==> config.mk <==
export PLATFORM = asap7
export DESIGN_NAME = uart_tx_fifo
export DESIGN_NICKNAME = d
export VERILOG_FILES = /design/src/rtl/uart_tx_fifo.sv
export SDC_FILE = /design/constraint.sdc
export NUM_CORES = 1
export LEC_CHECK = 0
export BUFFER_PORTS_ARGS = -buffer_cell BUFx2_ASAP7_75t_R
export CORE_ASPECT_RATIO = 1.4
export CORE_MARGIN = 1.5
export CORE_UTILIZATION = 45
export CORNER = BC
export DETAILED_ROUTE_END_ITERATION = 10
export PLACE_DENSITY_LB_ADDON = 0.2
export SETUP_SLACK_MARGIN = 15.0
export SYNTH_ARGS = -nofsm -noshare
export SYNTH_HDL_FRONTEND = slang
export SYNTH_SLANG_ARGS = --single-unit
==> constraint.sdc <==
# times in ps, capacitances in fF
create_clock -name clk -period 200 [get_ports clk]
set_input_delay 50 -clock clk [delete_from_list [all_inputs] [get_ports clk]]
set_output_delay 50 -clock clk [all_outputs]
set_load 0.5 [all_outputs]
==> src/rtl/uart_tx_fifo.sv <==
// UART transmitter with a ready/valid FIFO front end.
// Configurable data width, parity, stop bits and compile-time baud divisor.
//
// state | meaning
// IDLE  | line high, waiting for a queued word
// START | start bit (low)
// DATA  | data bits, LSB first
// PAR   | parity bit (only when PARITY != 0)
// STOP  | stop bit(s), line high
module uart_tx_fifo #(
    parameter int CLK_DIV    = 434,
    parameter int DATA_BITS  = 8,
    parameter int PARITY     = 0,
    parameter int STOP_BITS  = 1,
    parameter int FIFO_DEPTH = 4
) (
    input  logic                          clk,
    input  logic                          reset,
    input  logic                          tx_valid,
    input  logic [DATA_BITS-1:0]          tx_data,
    output logic                          tx_ready,
    output logic                          tx_out,
    output logic                          busy,
    output logic [$clog2(FIFO_DEPTH):0]   fifo_count
);

    localparam int AW = $clog2(FIFO_DEPTH);
    localparam logic [AW:0] FULL      = FIFO_DEPTH[AW:0];
    localparam logic [15:0] LAST_TICK = 16'(CLK_DIV - 1);
    localparam logic [3:0]  DB_LAST   = 4'(DATA_BITS - 1);
    localparam logic [3:0]  SB_LAST   = 4'(STOP_BITS - 1);

    typedef enum logic [2:0] {IDLE, START, DATA, PAR, STOP} state_t;

    logic [DATA_BITS-1:0] mem [FIFO_DEPTH];
    logic [AW-1:0]        wr_ptr, rd_ptr;
    logic [AW:0]          count_q, count_d;
    state_t               state_q, state_d;
    logic [15:0]          baud_q, baud_d;
    logic [3:0]           bit_q, bit_d;
    logic [DATA_BITS-1:0] sh_q, sh_d, head;
    logic                 par_q, par_d, tx_q, tx_d;
    logic                 push, pop, tick, start_frame;

    assign head       = mem[rd_ptr];
    assign tx_ready   = (count_q != FULL);
    assign push       = tx_valid && tx_ready;
    assign tick       = (baud_q == LAST_TICK);
    assign tx_out     = tx_q;
    assign busy       = (state_q != IDLE) || (count_q != '0);
    assign fifo_count = count_q;

    always_ff @(posedge clk) begin
        if (push) mem[wr_ptr] <= tx_data;
    end

    always_comb begin
        count_d = count_q;
        case ({push, pop})
            2'b10:   count_d = count_q + 1'b1;
            2'b01:   count_d = count_q - 1'b1;
            default: count_d = count_q;
        endcase
    end

    always_comb begin
        state_d     = state_q;
        baud_d      = baud_q;
        bit_d       = bit_q;
        sh_d        = sh_q;
        par_d       = par_q;
        tx_d        = tx_q;
        pop         = 1'b0;
        start_frame = 1'b0;
        case (state_q)
            IDLE: begin
                tx_d = 1'b1;
                if (count_q != '0) start_frame = 1'b1;
            end
            START: begin
                baud_d = baud_q + 16'd1;
                if (tick) begin
                    baud_d  = '0;
                    bit_d   = DB_LAST;
                    state_d = DATA;
                    tx_d    = sh_q[0];
                end
            end
            DATA: begin
                baud_d = baud_q + 16'd1;
                if (tick) begin
                    baud_d = '0;
                    sh_d   = sh_q >> 1;
                    if (bit_q != '0) begin
                        bit_d = bit_q - 4'd1;
                        tx_d  = sh_q[1];
                    end else if (PARITY != 0) begin
                        state_d = PAR;
                        tx_d    = par_q;
                    end else begin
                        state_d = STOP;
                        bit_d   = SB_LAST;
                        tx_d    = 1'b1;
                    end
                end
            end
            PAR: begin
                baud_d = baud_q + 16'd1;
                if (tick) begin
                    baud_d  = '0;
                    state_d = STOP;
                    bit_d   = SB_LAST;
                    tx_d    = 1'b1;
                end
            end
            STOP: begin
                baud_d = baud_q + 16'd1;
                if (tick) begin
                    baud_d = '0;
                    if (bit_q != '0)         bit_d = bit_q - 4'd1;
                    else if (count_q != '0) start_frame = 1'b1;
                    else begin
                        state_d = IDLE;
                        tx_d    = 1'b1;
                    end
                end
            end
            default: begin
                state_d = IDLE;
                tx_d    = 1'b1;
            end
        endcase
        // Pop and start share one edge, so back-to-back frames have no gap.
        if (start_frame) begin
            pop     = 1'b1;
            sh_d    = head;
            par_d   = (PARITY == 1) ? ~^head : ^head;
            state_d = START;
            baud_d  = '0;
            tx_d    = 1'b0;
        end
    end

    always_ff @(posedge clk or posedge reset) begin
        if (reset) begin
            wr_ptr  <= '0;
            rd_ptr  <= '0;
            count_q <= '0;
            state_q <= IDLE;
            baud_q  <= '0;
            bit_q   <= '0;
            sh_q    <= '0;
            par_q   <= 1'b0;
            tx_q    <= 1'b1;
        end else begin
            if (push) wr_ptr <= wr_ptr + 1'b1;
            if (pop)  rd_ptr <= rd_ptr + 1'b1;
            count_q <= count_d;
            state_q <= state_d;
            baud_q  <= baud_d;
            bit_q   <= bit_d;
            sh_q    <= sh_d;
            par_q   <= par_d;
            tx_q    <= tx_d;
        end
    end

endmodule

Word-level counts from Yosys, hierarchy flattened
Memory sizes are Yosys's and may differ from the RTL's. Cells that the tools add are included.

Add/subtract/negate cells: 6. Eq/ne operators: 21. Mux-type cells: 39. Reduce and logical (&&, ||, !) cells: 16.

Operators by type and width (count): 16-bit 2-to-1 mux (3); 3-bit 2-to-1 mux (8); 4-bit 2-to-1 mux (6); 8-bit 2-to-1 mux (3); 3-bit != test (second input constant) (8); 16-bit by 1-bit adder with 16-bit output (second input constant) (1); 16-bit by 9-bit == test with 1-bit output (second input constant) (1); 4-bit case mux with 4 select lines (1); 3-bit case mux with 5 select lines (1); 1-bit 2-to-1 mux (14); 2-bit != test (second input constant) (6); 6-bit AND reduction (2); 8-bit AND reduction (1); 2-bit nonzero test (4); 4-bit nonzero test (2); 3-bit by 2-bit == test with 1-bit output (second input constant) (2); 3-bit case mux with 2 select lines (1); 3-bit nonzero test (2); 2-bit by 1-bit adder with 2-bit output (second input constant) (2); 1-bit case mux with 4 select lines (1); 4-bit OR reduction (1); 4-bit by 1-bit subtractor with 4-bit output (second input constant) (1); 3-bit by 1-bit adder with 3-bit output (second input constant) (1); 3-bit by 1-bit == test with 1-bit output (second input constant) (1); other kinds (9) (9).

Flip-flop bits (word level): 39. RAM bits: 32. Bits of input ports: 11. Word-level logic and storage cells: 91. Memories kept: 1.

Memory list: mem (depth 4, bits a word 8, read ports 1, clocked after memory_dff 0, wr ports 1, RTL line 35) `logic [DATA_BITS-1:0] mem [FIFO_DEPTH];`.

Depth between registers and ports, before layout
Gate-level depths: netlist of run 1.

Word-level depth: 8. Mapped depth: 8.

Worst setup path after synthesis of run 1
Ideal clock, no wire load.

Path type: register to register. From: reg baud_q[1]. To: reg baud_q[15]. Setup time: 14.7 ps. Arrival time: 204.5 ps. Data required time: 185.3 ps. Slack: -19.2 ps. Cell stages (with the launch flop): 7. Path through: DFFASRHQNx1 -> OR4x1 -> BUFx6f -> OR4x1 -> OR5x1 -> NOR3x1 -> AO21x2.

Longest elaborated chain between the ends: 4. Elaborated cells on any way between the ends: 8. Those cells by class: add/sub (1); eq/ne (1); mux (5); reduce/logical (1).

Ends and longest elaborated chain: from (decl) (RTL line 39) `logic [15:0] baud_q, baud_d;`; from (signal assigned) (RTL line 160) `baud_q <= baud_d;`; 16-bit by 1-bit adder with 16-bit output or 16-bit by 9-bit == test with 1-bit output (tied branches); 16-bit 2-to-1 mux or 1-bit 2-to-1 mux (tied branches); 16-bit 2-to-1 mux or 1-bit case mux with 2 select lines (tied branches); 16-bit 2-to-1 mux or 2-bit nonzero test (tied branches).

Parallel ways exist; a longest one is shown, timed or not. The select of a mux whose other input is x is not followed. A chain may end at the register's enable or synchronous reset.

Worst setup path in the final report of run 1
From: reg count_q[0], in the netlist fifo_count[0]. To: reg sh_q[3].

Longest elaborated chain between the ends: 7. Elaborated cells on any way between the ends: 9. Those cells by class: mux (5); reduce/logical (4).

Ends and longest elaborated chain: from (decl) (RTL line 37) `logic [AW:0] count_q, count_d;`; from (signal assigned) (RTL line 158) `count_q <= count_d;`; 3-bit nonzero test * (RTL line 78, 121); 1-bit 2-to-1 mux * (RTL line 78, 121); 1-bit 2-to-1 mux (RTL line 120) `if (bit_q != '0) bit_d = bit_q - 4'd1;`; 1-bit 2-to-1 mux (RTL line 118) `if (tick) begin`; 1-bit case mux with 2 select lines * (RTL line 75) `case (state_q)`; 2-bit nonzero test (no source line); 2-bit AND reduction (no source line); to (signal assigned) (RTL line 152) `sh_q <= '0;`; to (signal assigned) (RTL line 162) `sh_q <= sh_d;`; to (decl) (RTL line 41) `logic [DATA_BITS-1:0] sh_q, sh_d, head;`.

Mark *: on every way between the ends. The rest lies on a longest branch, timed or not.

==> metrics.md, run 1 <==
| Metric | Value |
|---|---|
| Status | `finished with violations` |
| Failing checks | `setup timing` |
| Synthesized area per cell | `0.1326 sq um` |
| Crit-path max FO | `8` |
| RSZ-0062 raised after global routing | `true` |
| CTS buffer count | `9` |
| Worst R2R Path Depth | `7` |
| Fin. Hold Viols | `0` |
| CP Capture Type | `flip-flop` |
| Post-synth top area share | `25.57%` |
| Count of max-cap constraint violations | `0` |
| Fill count | `667` |
| Period utilization | `103.3%` |
| Post-synthesis sequential area ratio | `41.72%` |
| FF-to-FF End | `sh_q[3]$_DFFE_PP0P_` |
| Pins Over Slew Limit | `0` |
| IO buf count | `16` |
| Synth area leaders | `DFFASRHQNx1 26%, DFFHQNx1 16%, AO21x1 7.9%` |
| Clock transition at path regs | `18 ps` |
| Core ar. | `126.5 sq um` |
| Worst setup SP type | `flip-flop` |
| Fmax | `4842 MHz` |
| FP Rows | `49` |
| Post-Synthesis Cells | `436` |
| Compound-Gate Fraction of Synth Area | `21.82%` |
| Synth Warn # | `1` |
| Post-Syn Area | `57.81 sq um` |
| Slew @ Worst Pin | `70.25 ps` |
| Initial DRT Pass Iterations | `2` |
| Synth Register Bits | `71` |
| Fin util | `57.39%` |
| RePlAce Congestion | `0.5453` |
| Max IR drop VDD | `5829 uV` |
| Dpl cell area | `65.96 sq um` |
| Die Area | `206.4 sq um` |
| Root buffer cell | `BUFx4` |
| Worst EP required | `233 ps` |
| Tmin final | `206.5 ps` |
| Share of cells above drive strength 1 | `39.86%` |
| Area grow syn2layout | `25.52%` |
| CTS sink cnt | `71` |
| First-pass GRT wire length | `1.859 mm` |
| Post-CTS Hold Buffers | `0` |
| 1st-iter DRT viols | `119` |
| # diodes | `0` |
| GRT Total Usage | `6.869%` |
| Setup Viol. Count Final | `16` |
| Reg2Reg Setup Slack | `-7 ps` |
| CTS tree | `done` |
| Adder-cell share of the synthesized area | `0%` |
| Worst Path Arrival | `239 ps` |
| Post-synthesis xor/xnor area fraction | `3.052%` |
| Main flop type after synthesis | `DFFASRHQNx1` |
| Main combinational cell family by area after synthesis | `simple AND/OR/NAND/NOR gates` |
| Final #Nets | `563` |
| FFs w/ async S/R, synth | `54.93%` |
| Setup crit start | `fifo_count[0]$_DFFE_PP0P_` |
| Vias in the first global route | `4027` |
| Routed Antenna Nets | `0` |
| Hold_sp | `tx_data[1]` |
| FF-to-FF Start | `fifo_count[0]$_DFFE_PP0P_` |
| Critical path type | `reg2reg` |
| Hold Crit Class | `in2reg` |
| Rel. slew slack | `78.05%` |
| Lkg Pwr | `49.13 nW` |
| Vias per cell | `6.450` |
| Via count | `4225` |
| Hold Slack | `18.41 ps` |
| Starting density of the core | `45.72%` |
| Die width | `12.58 um` |
| P per Cell Area | `26060 nW/um^2` |
| Synth unique cells | `36` |
| Max Buffers Root-to-Sink | `2` |
| GRT overflow | `0` |
| WL/cell | `1.756 um` |
| Largest area contributor in the netlist | `DFFASRHQNx1` |
| Routed WL | `1.150 mm` |
| CTS HTree Levels | `3` |
| Design Area, Final | `72.56 sq um` |
| DRC | `0` |
| Worst skew pair latency | `47 ps` |
| Die Y | `16.41 um` |
| Clock Skew | `3.312 ps` |
| PnR worst setup slack | `-6.546 ps` |
| IO Pins | `17` |
| Simple-gate share of the synthesized area | `26.28%` |
| Largest net degree at the start of global routing | `40` |
| Critical Path End | `sh_q[3]$_DFFE_PP0P_` |
| HPWL Detailed | `846.8 um` |
==> sequential cells by signal, summed over array words and instances (netlist names) <==
| name | cells |
|---|---|
| rd_ptr | 2 |
| tx_out | 1 |
| sh_q | 8 |
| baud_q | 16 |
| bit_q | 4 |
| state_q | 3 |
| wr_ptr | 2 |
| fifo_count | 3 |
| mem | 32 |
==> layer usage <==
layer / GRT usage (%) / up-vias / routed length (um)
M1: - / 1699 / -
M7: 0 / - / 0
M5: 1.696 / 0 / 23
M4: 1.680 / 26 / 54
M3: 16.57 / 152 / 662
M6: 0 / 0 / 0
M2: 12.90 / 2348 / 411
==> worst max-delay path: stages, from the launching register on <==
cell and delay (ps):
DFFASRHQNx1 58, BUFx3 23, NAND3x2 10, AND4x1 29, AO31x2 24, BUFx6f 18
OA21x2 16, AO21x1 11
==> Yosys cell counts (2+ instances only) <==
| cell type | n |
|---|---|
| AND2x2 | 22 |
| AND3x1 | 14 |
| AND4x1 | 17 |
| AND4x2 | 2 |
| AND5x1 | 3 |
| AO21x1 | 52 |
| AO32x1 | 3 |
| AOI21x1 | 8 |
| BUFx2 | 21 |
| BUFx3 | 4 |
| DFFASRHQNx1 | 39 |
| DFFHQNx1 | 32 |
| INVx1 | 47 |
| NAND2x1 | 31 |
| NAND3x1 | 3 |
| NOR2x1 | 32 |
| NOR3x1 | 3 |
| OA211x2 | 20 |
| OA21x2 | 27 |
| OAI21x1 | 4 |
| OR2x2 | 4 |
| OR3x1 | 8 |
| OR3x4 | 3 |
| OR4x1 | 12 |
| OR4x2 | 2 |
| OR5x1 | 3 |
| XNOR2x2 | 11 |
==> layout make-up <==
type | instances | area, sq um | area share [%]
tie cells | 39 | 1.706 | 2.351
clock buffers | 12 | 1.662 | 2.291
multi-input cells | 292 | 31.03 | 42.76
well taps | 98 | 2.858 | 3.938
clock inverters | 4 | 0.3208 | 0.4420
repair buffers | 92 | 8.748 | 12.06
inverters | 47 | 2.129 | 2.933
flip-flops and latches | 71 | 24.12 | 33.23
==> cell families after synthesis <==
| logic type | after synthesis |
|---|---|
| buffers and inverters | 73 |
| AND/OR/NAND/NOR | 159 |
| XOR/XNOR | 11 |
| AO/OA/AOI/OAI | 121 |
| flip-flops | 71 |
| other | 1 |
==> layout by cell type (no fill, tap or decap), types with 2 or more instances in the layout <==
master | netlist | layout
AOI21x1 | 8 | 8
AND2x2 | 22 | 18
OR2x2 | 4 | 4
NAND2x2 | 0 | 3
OR4x1 | 12 | 12
DFFHQNx1 | 32 | 32
AND3x1 | 14 | 13
BUFx4 | 0 | 9
NAND2x1 | 31 | 28
AO32x1 | 3 | 3
XNOR2x2 | 11 | 11
OR5x1 | 3 | 3
AND4x1 | 17 | 16
NOR3x1 | 3 | 2
AND5x2 | 0 | 3
OA21x2 | 27 | 27
NOR2x1 | 32 | 31
OR3x1 | 8 | 8
BUFx6f | 1 | 15
BUFx2 | 21 | 13
AND4x2 | 2 | 3
OA211x2 | 20 | 20
OR3x4 | 3 | 3
INVx3 | 0 | 4
AO21x1 | 52 | 52
TIEHIx1 | 1 | 39
OAI21x1 | 4 | 4
BUFx3 | 4 | 65
DFFASRHQNx1 | 39 | 39
OR4x2 | 2 | 2
INVx1 | 47 | 43
INVx2 | 0 | 3
NAND3x1 | 3 | 2
AND2x4 | 0 | 4
==> how the worst min path moves through the flow <==
stage	end	slack [ps]	depth (start not counted)
global route	mem[1][0]$_DFFE_PP_	15	2
detailed placement	bit_q[3]$_DFFE_PP0P_	38	1
floorplan	bit_q[3]$_DFFE_PP0P_	35	1
global placement	bit_q[3]$_DFFE_PP0P_	37	1
finish	mem[1][1]$_DFFE_PP_	18	2
CTS	mem[1][0]$_DFFE_PP_	17	2
==> metrics by stage <==
stage                     power, mW  TNS, ps  cells  setup WS, ps
after floorplan               1.317   -58.71    474        -16.89
after global placement        1.395        0    605        0.4345
after detailed placement      1.401   -7.979    605        -1.444
after CTS                     1.886   -54.04    649        -6.708
after global routing          1.948   -139.9    655        -11.57
final                         1.891   -58.63    655        -6.546
==> timing repair <==
| item | 4_1_cts | 5_1_grt |
|---|---|---|
| setup endpoints to repair | 59 | 40 |
| gates resized for setup | 25 | 7 |
| cloned | 1 | 0 |
| pin swaps | 26 | 14 |
| setup buffers | 27 | 6 |
==> power by group <==
group	total, mW	internal (mW)	switching [mW]
logic	0.650	0.368	0.282
clock network	0.429	0.225	0.204
registers	0.811	0.705	0.106
Power figures use the tool's default switching activity.
==> inputs of run 2 (changes only) <==
Settings changed: ABC_AREA set to 1, SLEW_MARGIN set to 20.
==> metrics.md, run 2 <==
| Metric | Value |
|---|---|
| Synth top cells by count | `70 x AO21x1, 61 x NAND2x1, 52 x NOR2x1` |
| Share of cells above drive strength 1 | `40.91% (+1.1 points)` |
| Reg power frac | `38.3% (-4.6 points)` |
| Die Y | `16.55 um (+0.82%)` |
| Max Buffers Root-to-Sink | `2 (unchanged)` |
| IO buf count | `16 (unchanged)` |
| FFs w/ async S/R, synth | `54.93% (unchanged)` |
| Vias in the first global route | `4123 (+2.4%)` |
| Largest area contributor in the netlist | `DFFASRHQNx1` |
| Count of max-cap constraint violations | `0 (unchanged)` |
| Fin. Hold Viols | `0 (unchanged)` |
| Period utilization | `114.8% (+12 points)` |
| Synth unique cells | `31 (-14%)` |
| CTS HTree Levels | `3 (unchanged)` |
| Rel. slew slack | `70.92% (-7.1 points)` |
| CP delay by family, top | `flip-flops` |
| Largest register FFs | `32 (unchanged)` |
| Worst setup SP type | `flip-flop` |
| Post-synthesis sequential area ratio | `40.88% (-0.84 points)` |
| P per Cell Area | `26060 nW/um^2 (about the same)` |
| Routed WL | `1.160 mm (+0.87%)` |
| Setup Viol. Count Final | `49 (+33)` |
| Main flop type after synthesis | `DFFASRHQNx1` |
| RePlAce Congestion | `0.5488 (+0.64%)` |
| Final #Nets | `622 (+10%)` |
| Root buffer cell | `BUFx4` |
| Clock transition at path regs | `19 ps (about the same)` |
| Most common cell in the netlist | `AO21x1` |
| Hold Crit Class | `in2reg` |
| Critical path type | `reg2out` |
| CP Capture Type | `output pin` |
| Pins Over Slew Limit | `0 (unchanged)` |
| Combinational power share | `33.8% (-0.6 points)` |
| Sw Ratio | `30.16% (-1.2 points)` |
| 1st-iter DRT viols | `70 (-41%)` |
| RSZ-0062 raised after global routing | `true` |
| Fmax | `4354 MHz (-10%)` |
| Lkg Pwr | `56.62 nW (+15%)` |
| Tmin final | `229.7 ps (+23.13 ps)` |
| Core ar. | `127.2 sq um (+0.57%)` |
| Post-Synthesis Cells | `453 (+3.9%)` |
| FP Rows | `49 (unchanged)` |
| GRT overflow | `0 (unchanged)` |
| Die width | `12.68 um (+0.77%)` |
| PnR worst setup slack | `-29.67 ps (-23.13 ps)` |
| Largest net degree at the start of global routing | `21 (-48%)` |
| Failing checks | `setup timing` |
| Fin util | `62.22% (+4.8 points)` |
| Design Area, Final | `79.13 sq um (+9.0%)` |
| Area grow syn2layout | `34.13%` |
| Synth area leaders | `DFFASRHQNx1 25%, DFFHQNx1 16%, AO21x1 10%` |
| DRC | `0 (unchanged)` |
| First-pass GRT wire length | `1.848 mm (-0.59%)` |
| Clk pwr share | `27.9% (+5.2 points)` |
| Worst Path Arrival | `180 ps (-60 ps)` |
| Post-Syn Area | `58.99 sq um (+2.0%)` |
| Slowest Stage Delay on Critical Path | `51 ps (-7 ps)` |
| Clock Skew | `3.008 ps (-0.3043 ps)` |
| Int Power | `1.440 mW (+11%)` |
| Vias per cell | `5.881 (-8.8%)` |
| Synth Register Bits | `71 (unchanged)` |
| Fill count | `675 (+1.2%)` |
| GRT Total Usage | `6.601% (-0.27 points)` |
| Total negative setup slack | `-400.2 ps (-341.6 ps)` |
| Post-CTS Hold Buffers | `0 (unchanged)` |
| Initial DRT Pass Iterations | `4 (+2)` |
| Top flop regs | `mem (32), baud_q (16), sh_q (8)` |
| CTS buffer count | `9 (unchanged)` |
| Synth Warn # | `1 (unchanged)` |
| Most frequent cells in the layout | `92 x BUFx3, 68 x AO21x1, 48 x NAND2x1` |
| CTS tree | `done` |
| Worst EP required | `150 ps (-83 ps)` |
| Dpl cell area | `70.86 sq um (+7.4%)` |
| Routed Antenna Nets | `0 (unchanged)` |
| Reg with most FFs | `mem` |
| Slew @ Worst Pin | `93.06 ps (+22.81 ps)` |
| Psw | `621.8 uW (+4.9%)` |
| WP buf/inv | `3 (+1)` |
| Synthesized area per cell | `0.1302 sq um (-1.8%)` |
| HPWL Detailed | `809 um (-4.5%)` |
| Status | `finished with violations` |
| DP Worst Slack | `-14.95 ps (-13.51 ps)` |
| IO Pins | `17 (unchanged)` |
| Post-synth top area share | `25.06% (-0.51 points)` |
| Worst skew pair latency | `47 ps (about the same)` |
| Commonest non-fill, non-tap cell in the layout | `BUFx3` |
| Max IR drop VDD | `7268 uV (+25%)` |
| Starting density of the core | `46.39% (+0.67 points)` |
| Crit-path max FO | `2 (-6)` |
| CP Cell Sequence | `NAND2x2, INVx3, NAND2x2, BUFx3, OR4x1, BUFx3` |
| CTS sink cnt | `71 (unchanged)` |
| Via count | `4199 (-0.62%)` |
| Die Area | `209.7 sq um (+1.6%)` |
| WL/cell | `1.625 um (-7.5%)` |
| # diodes | `0 (unchanged)` |
| CP max stage cell | `DFFASRHQNx1` |
| Hold Slack | `16.04 ps (-2.365 ps)` |
[run 2: cell types whose count changed in the layout (fill, tap and decap cells not counted), sizes merged, moves of 13 or more]
cell	before	now
NOR2	32	57
OAI21	4	23
AND4	19	6
OA211	20	0
NAND2	31	66
AO21	53	72
BUF	104	139
[run 2: final cells by class]
class | instances | area, sq um | share of cell area, %
Tap cell | 98 | 2.858 | 3.612
Clock inverter | 2 | 0.2187 | 0.2764
Tie cell | 39 | 1.706 | 2.156
Inverter | 48 | 2.391 | 3.022
Sequential cell | 71 | 24.12 | 30.48
Multi-Input combinational cell | 317 | 33.15 | 41.90
Timing Repair Buffer | 125 | 12.10 | 15.29
Clock buffer | 14 | 2.581 | 3.261
[run 2: per-stage QoR]
stage,std cells,power (mW)
global route,714,2.117
detailed placement,663,1.407
CTS,701,2.023
floorplan,491,1.328
finish,714,2.062
global placement,663,1.399
[run 2: repair_timing]
action / CTS / global route
gates cloned: 2 / 2
setup buffers: 20 / 11
endpoints found under the hold margin: 0 / 0
endpoints found under the setup margin: 58 / 75
resized for setup: 43 / 15
pin swaps: 46 / 34
[run 2: routing by layer]
layer  global-route usage (%)  wire [um]  vias to the layer above
M5                      1.624         19                        0
M1                          -          -                     1756
M6                          0          0                        0
M7                          0          0                        -
M4                      1.474         47                       20
M2                      12.66        406                     2318
M3                      15.72        687                      105
[run 2: power by group through the flow]
| stage | Clock, mW | Combinational [mW] | Sequential (mW) |
|---|---|---|---|
| finish | 0.575 | 0.697 | 0.790 |
| global route | 0.596 | 0.726 | 0.795 |
| CTS | 0.579 | 0.655 | 0.789 |
| detailed placement | 0 | 0.601 | 0.806 |
| global placement | 0 | 0.596 | 0.804 |
| floorplan | 0 | 0.521 | 0.807 |
[run 2: logic make-up (layout without fill, tap and decap cells)]
family,count (synthesis),count (layout),synth area share (%)
compound gates,138,138,23.33
xor+xnor,11,11,2.991
other cells,1,39,0.07415
buf+inv,65,189,6.154
flops,71,71,40.88
simple gates,167,168,26.57
[run 2: path summary, 6_finish.rpt]
| check | from | cells past startpoint | end | slack [ps] |
|---|---|---|---|---|
| worst min-delay path | tx_data[7] | 2 | mem[1][7]$_DFFE_PP_ | 16 |
| worst max-delay path | fifo_count[0]$_DFFE_PP0P_ | 6 | busy | -30 |
| max in group asynchronous | reset | 3 | tx_out$_DFFE_PP1P_ | 147 |
| worst max register to register | baud_q[0]$_DFFE_PP0P_ | 11 | baud_q[10]$_DFFE_PP0P_ | -18 |
| min in group asynchronous | reset | 3 | state_q[1]$_DFFE_PP0P_ | 21 |
| worst min register to register | mem[3][0]$_DFFE_PP_ | 2 | mem[3][0]$_DFFE_PP_ | 45 |
==> inputs of run 3 (changes only) <==
Settings changed: CTS_BUF_LIST set to BUFx16f_ASAP7_75t_R.
==> metrics.md, run 3 (synthesized netlist as in run 2, its figures left out) <==
| Metric | Value |
|---|---|
| Vias per cell | `5.983 (+1.7%)` |
| Die Y | `16.55 um (unchanged)` |
| WL/cell | `1.648 um (+1.4%)` |
| Reg with most FFs | `mem` |
| Count of max-cap constraint violations | `0 (unchanged)` |
| HPWL Detailed | `809 um (unchanged)` |
| DRC | `0 (unchanged)` |
| Worst Path Arrival | `170 ps (-10 ps)` |
| P per Cell Area | `28590 nW/um^2 (+9.7%)` |
| Status | `finished with violations` |
| Fin util | `62.94% (+0.72 points)` |
| CTS buffer count | `9 (unchanged)` |
| Critical path type | `reg2out` |
| Hold Crit Class | `in2reg` |
| IO buf count | `16 (unchanged)` |
| Die width | `12.68 um (unchanged)` |
| Slew @ Worst Pin | `93.26 ps (+0.1964 ps)` |
| Rel. slew slack | `70.86% (about the same)` |
| Placed cells | `663 (unchanged)` |
| Period utilization | `109.8% (-5.0 points)` |
| IO Pins | `17 (unchanged)` |
| Max IR drop VDD | `9091 uV (+25%)` |
| Area grow syn2layout | `35.69%` |
| # diodes | `0 (unchanged)` |
| Most frequent cells in the layout | `84 x BUFx3, 68 x AO21x1, 49 x NAND2x1` |
| Tmin final | `219.7 ps (-9.982 ps)` |
| Share of cells above drive strength 1 | `39.71% (-1.2 points)` |
| Fin. Hold Viols | `0 (unchanged)` |
| Clock transition at path regs | `10 ps (-9 ps)` |
| Max Buffers Root-to-Sink | `2 (unchanged)` |
| Finished Layout Cells | `710 (-0.56%)` |
| Top flop regs | `mem (32), baud_q (16), sh_q (8)` |
| Lkg Pwr | `58.11 nW (+2.6%)` |
| Reg2Reg Setup Slack | `-19 ps (about the same)` |
| Final #Nets | `618 (-0.64%)` |
| GRT Total Usage | `6.549% (-0.052 points)` |
| GRT overflow | `0 (unchanged)` |
| Routed Antenna Nets | `0 (unchanged)` |
| Starting density of the core | `46.39% (unchanged)` |
| Die Area | `209.7 sq um (unchanged)` |
| Largest register FFs | `32 (unchanged)` |
| FP Rows | `49 (unchanged)` |
| CTS sink cnt | `71 (unchanged)` |
| CP Capture Type | `output pin` |
| Core ar. | `127.2 sq um (unchanged)` |
| Commonest non-fill, non-tap cell in the layout | `BUFx3` |
| Post-CTS Hold Buffers | `0 (unchanged)` |
| Worst skew pair latency | `41 ps (-7 ps)` |
| Root buffer cell | `BUFx16f` |
| Pins Over Slew Limit | `0 (unchanged)` |
| Clock Skew | `8.010 ps (+5.002 ps)` |
| First-pass GRT wire length | `1.849 mm (about the same)` |
| Setup Viol. Count Final | `48 (-2.0%)` |
| Via count | `4248 (+1.2%)` |
| 1st-iter DRT viols | `85 (+21%)` |
| RePlAce Congestion | `0.5488 (unchanged)` |
| CTS tree | `done` |
| Routed WL | `1.170 mm (+0.86%)` |
| Worst setup SP type | `flip-flop` |
| Crit-path max FO | `2 (unchanged)` |
| Failing checks | `setup timing` |
| CTS HTree Levels | `3 (unchanged)` |
| Initial DRT Pass Iterations | `4 (unchanged)` |
| RSZ-0062 raised after global routing | `true` |
| Fmax | `4552 MHz (+4.5%)` |
| Worst EP required | `150 ps (about the same)` |
| PnR worst setup slack | `-19.69 ps (+9.982 ps)` |
| Vias in the first global route | `4136 (+0.32%)` |
| Largest net degree at the start of global routing | `21 (unchanged)` |
-- run 3: metrics by stage --
stage               worst slack, ps  TNS (ps)  instance area [sq um]  hold slack, ps  power [mW]
floorplan                    -31.71    -657.7                  62.02           39.54       1.328
detailed placement           -14.95    -221.5                  70.86           44.59       1.407
finish                       -19.69    -504.6                  80.04           26.13       2.288
global placement             -11.74    -177.2                  70.86           44.20       1.399
CTS                          -19.22    -285.9                  78.05           27.25       2.232
global route                 -24.50    -788.2                  80.04           25.19       2.343
-- run 3: final cells by class --
cell class	instances	area [sq um]
repair buffers	121	11.81
flip-flops and latches	71	24.12
tie cells	39	1.706
clock inverters	4	0.3353
well taps	98	2.858
clock buffers	12	3.849
multi-input cells	317	33.02
fillers	670	47.12
inverters	48	2.347
-- run 3: worst paths after layout --
| check | cells after the start | endpoint | from |
|---|---|---|---|
| hold reg to reg | 2 | mem[3][3]$_DFFE_PP_ | mem[3][3]$_DFFE_PP_ |
| min in group asynchronous | 3 | state_q[1]$_DFFE_PP0P_ | reset |
| setup reg to reg | 10 | baud_q[10]$_DFFE_PP0P_ | baud_q[2]$_DFFE_PP0P_ |
| max in group asynchronous | 3 | tx_out$_DFFE_PP1P_ | reset |
| setup / recovery | 6 | busy | fifo_count[0]$_DFFE_PP0P_ |
| hold / removal | 2 | mem[1][1]$_DFFE_PP_ | tx_data[1] |
-- run 3: timing repair --
item,4_1_cts,5_1_grt
endpoints found under the hold margin,0,0
gates resized for setup,39,19
setup buffers,16,10
setup endpoints to repair,55,72
pin swaps,49,16
cloned,2,3
-- run 3: critical path: stages (launching register included) --
cell	delay, ps
DFFASRHQNx1	48
NAND2x2	11
INVx3	9
NAND2x2	7
BUFx3	13
OR4x1	25
BUFx3	15
-- run 3: routing by layer --
layer	track usage, %	vias to the layer above	routed length, um
M7	0	-	0
M5	1.454	0	18
M3	15.61	96	695
M1	-	1748	-
M2	12.73	2380	408
M4	1.418	24	48
M6	0	0	0
-- run 3: power breakdown --
part	switching [mW]	leakage [nW]	internal [mW]
Clock	0.264	4.16	0.553
Sequential	0.102	9.01	0.697
Combinational	0.301	44.9	0.371
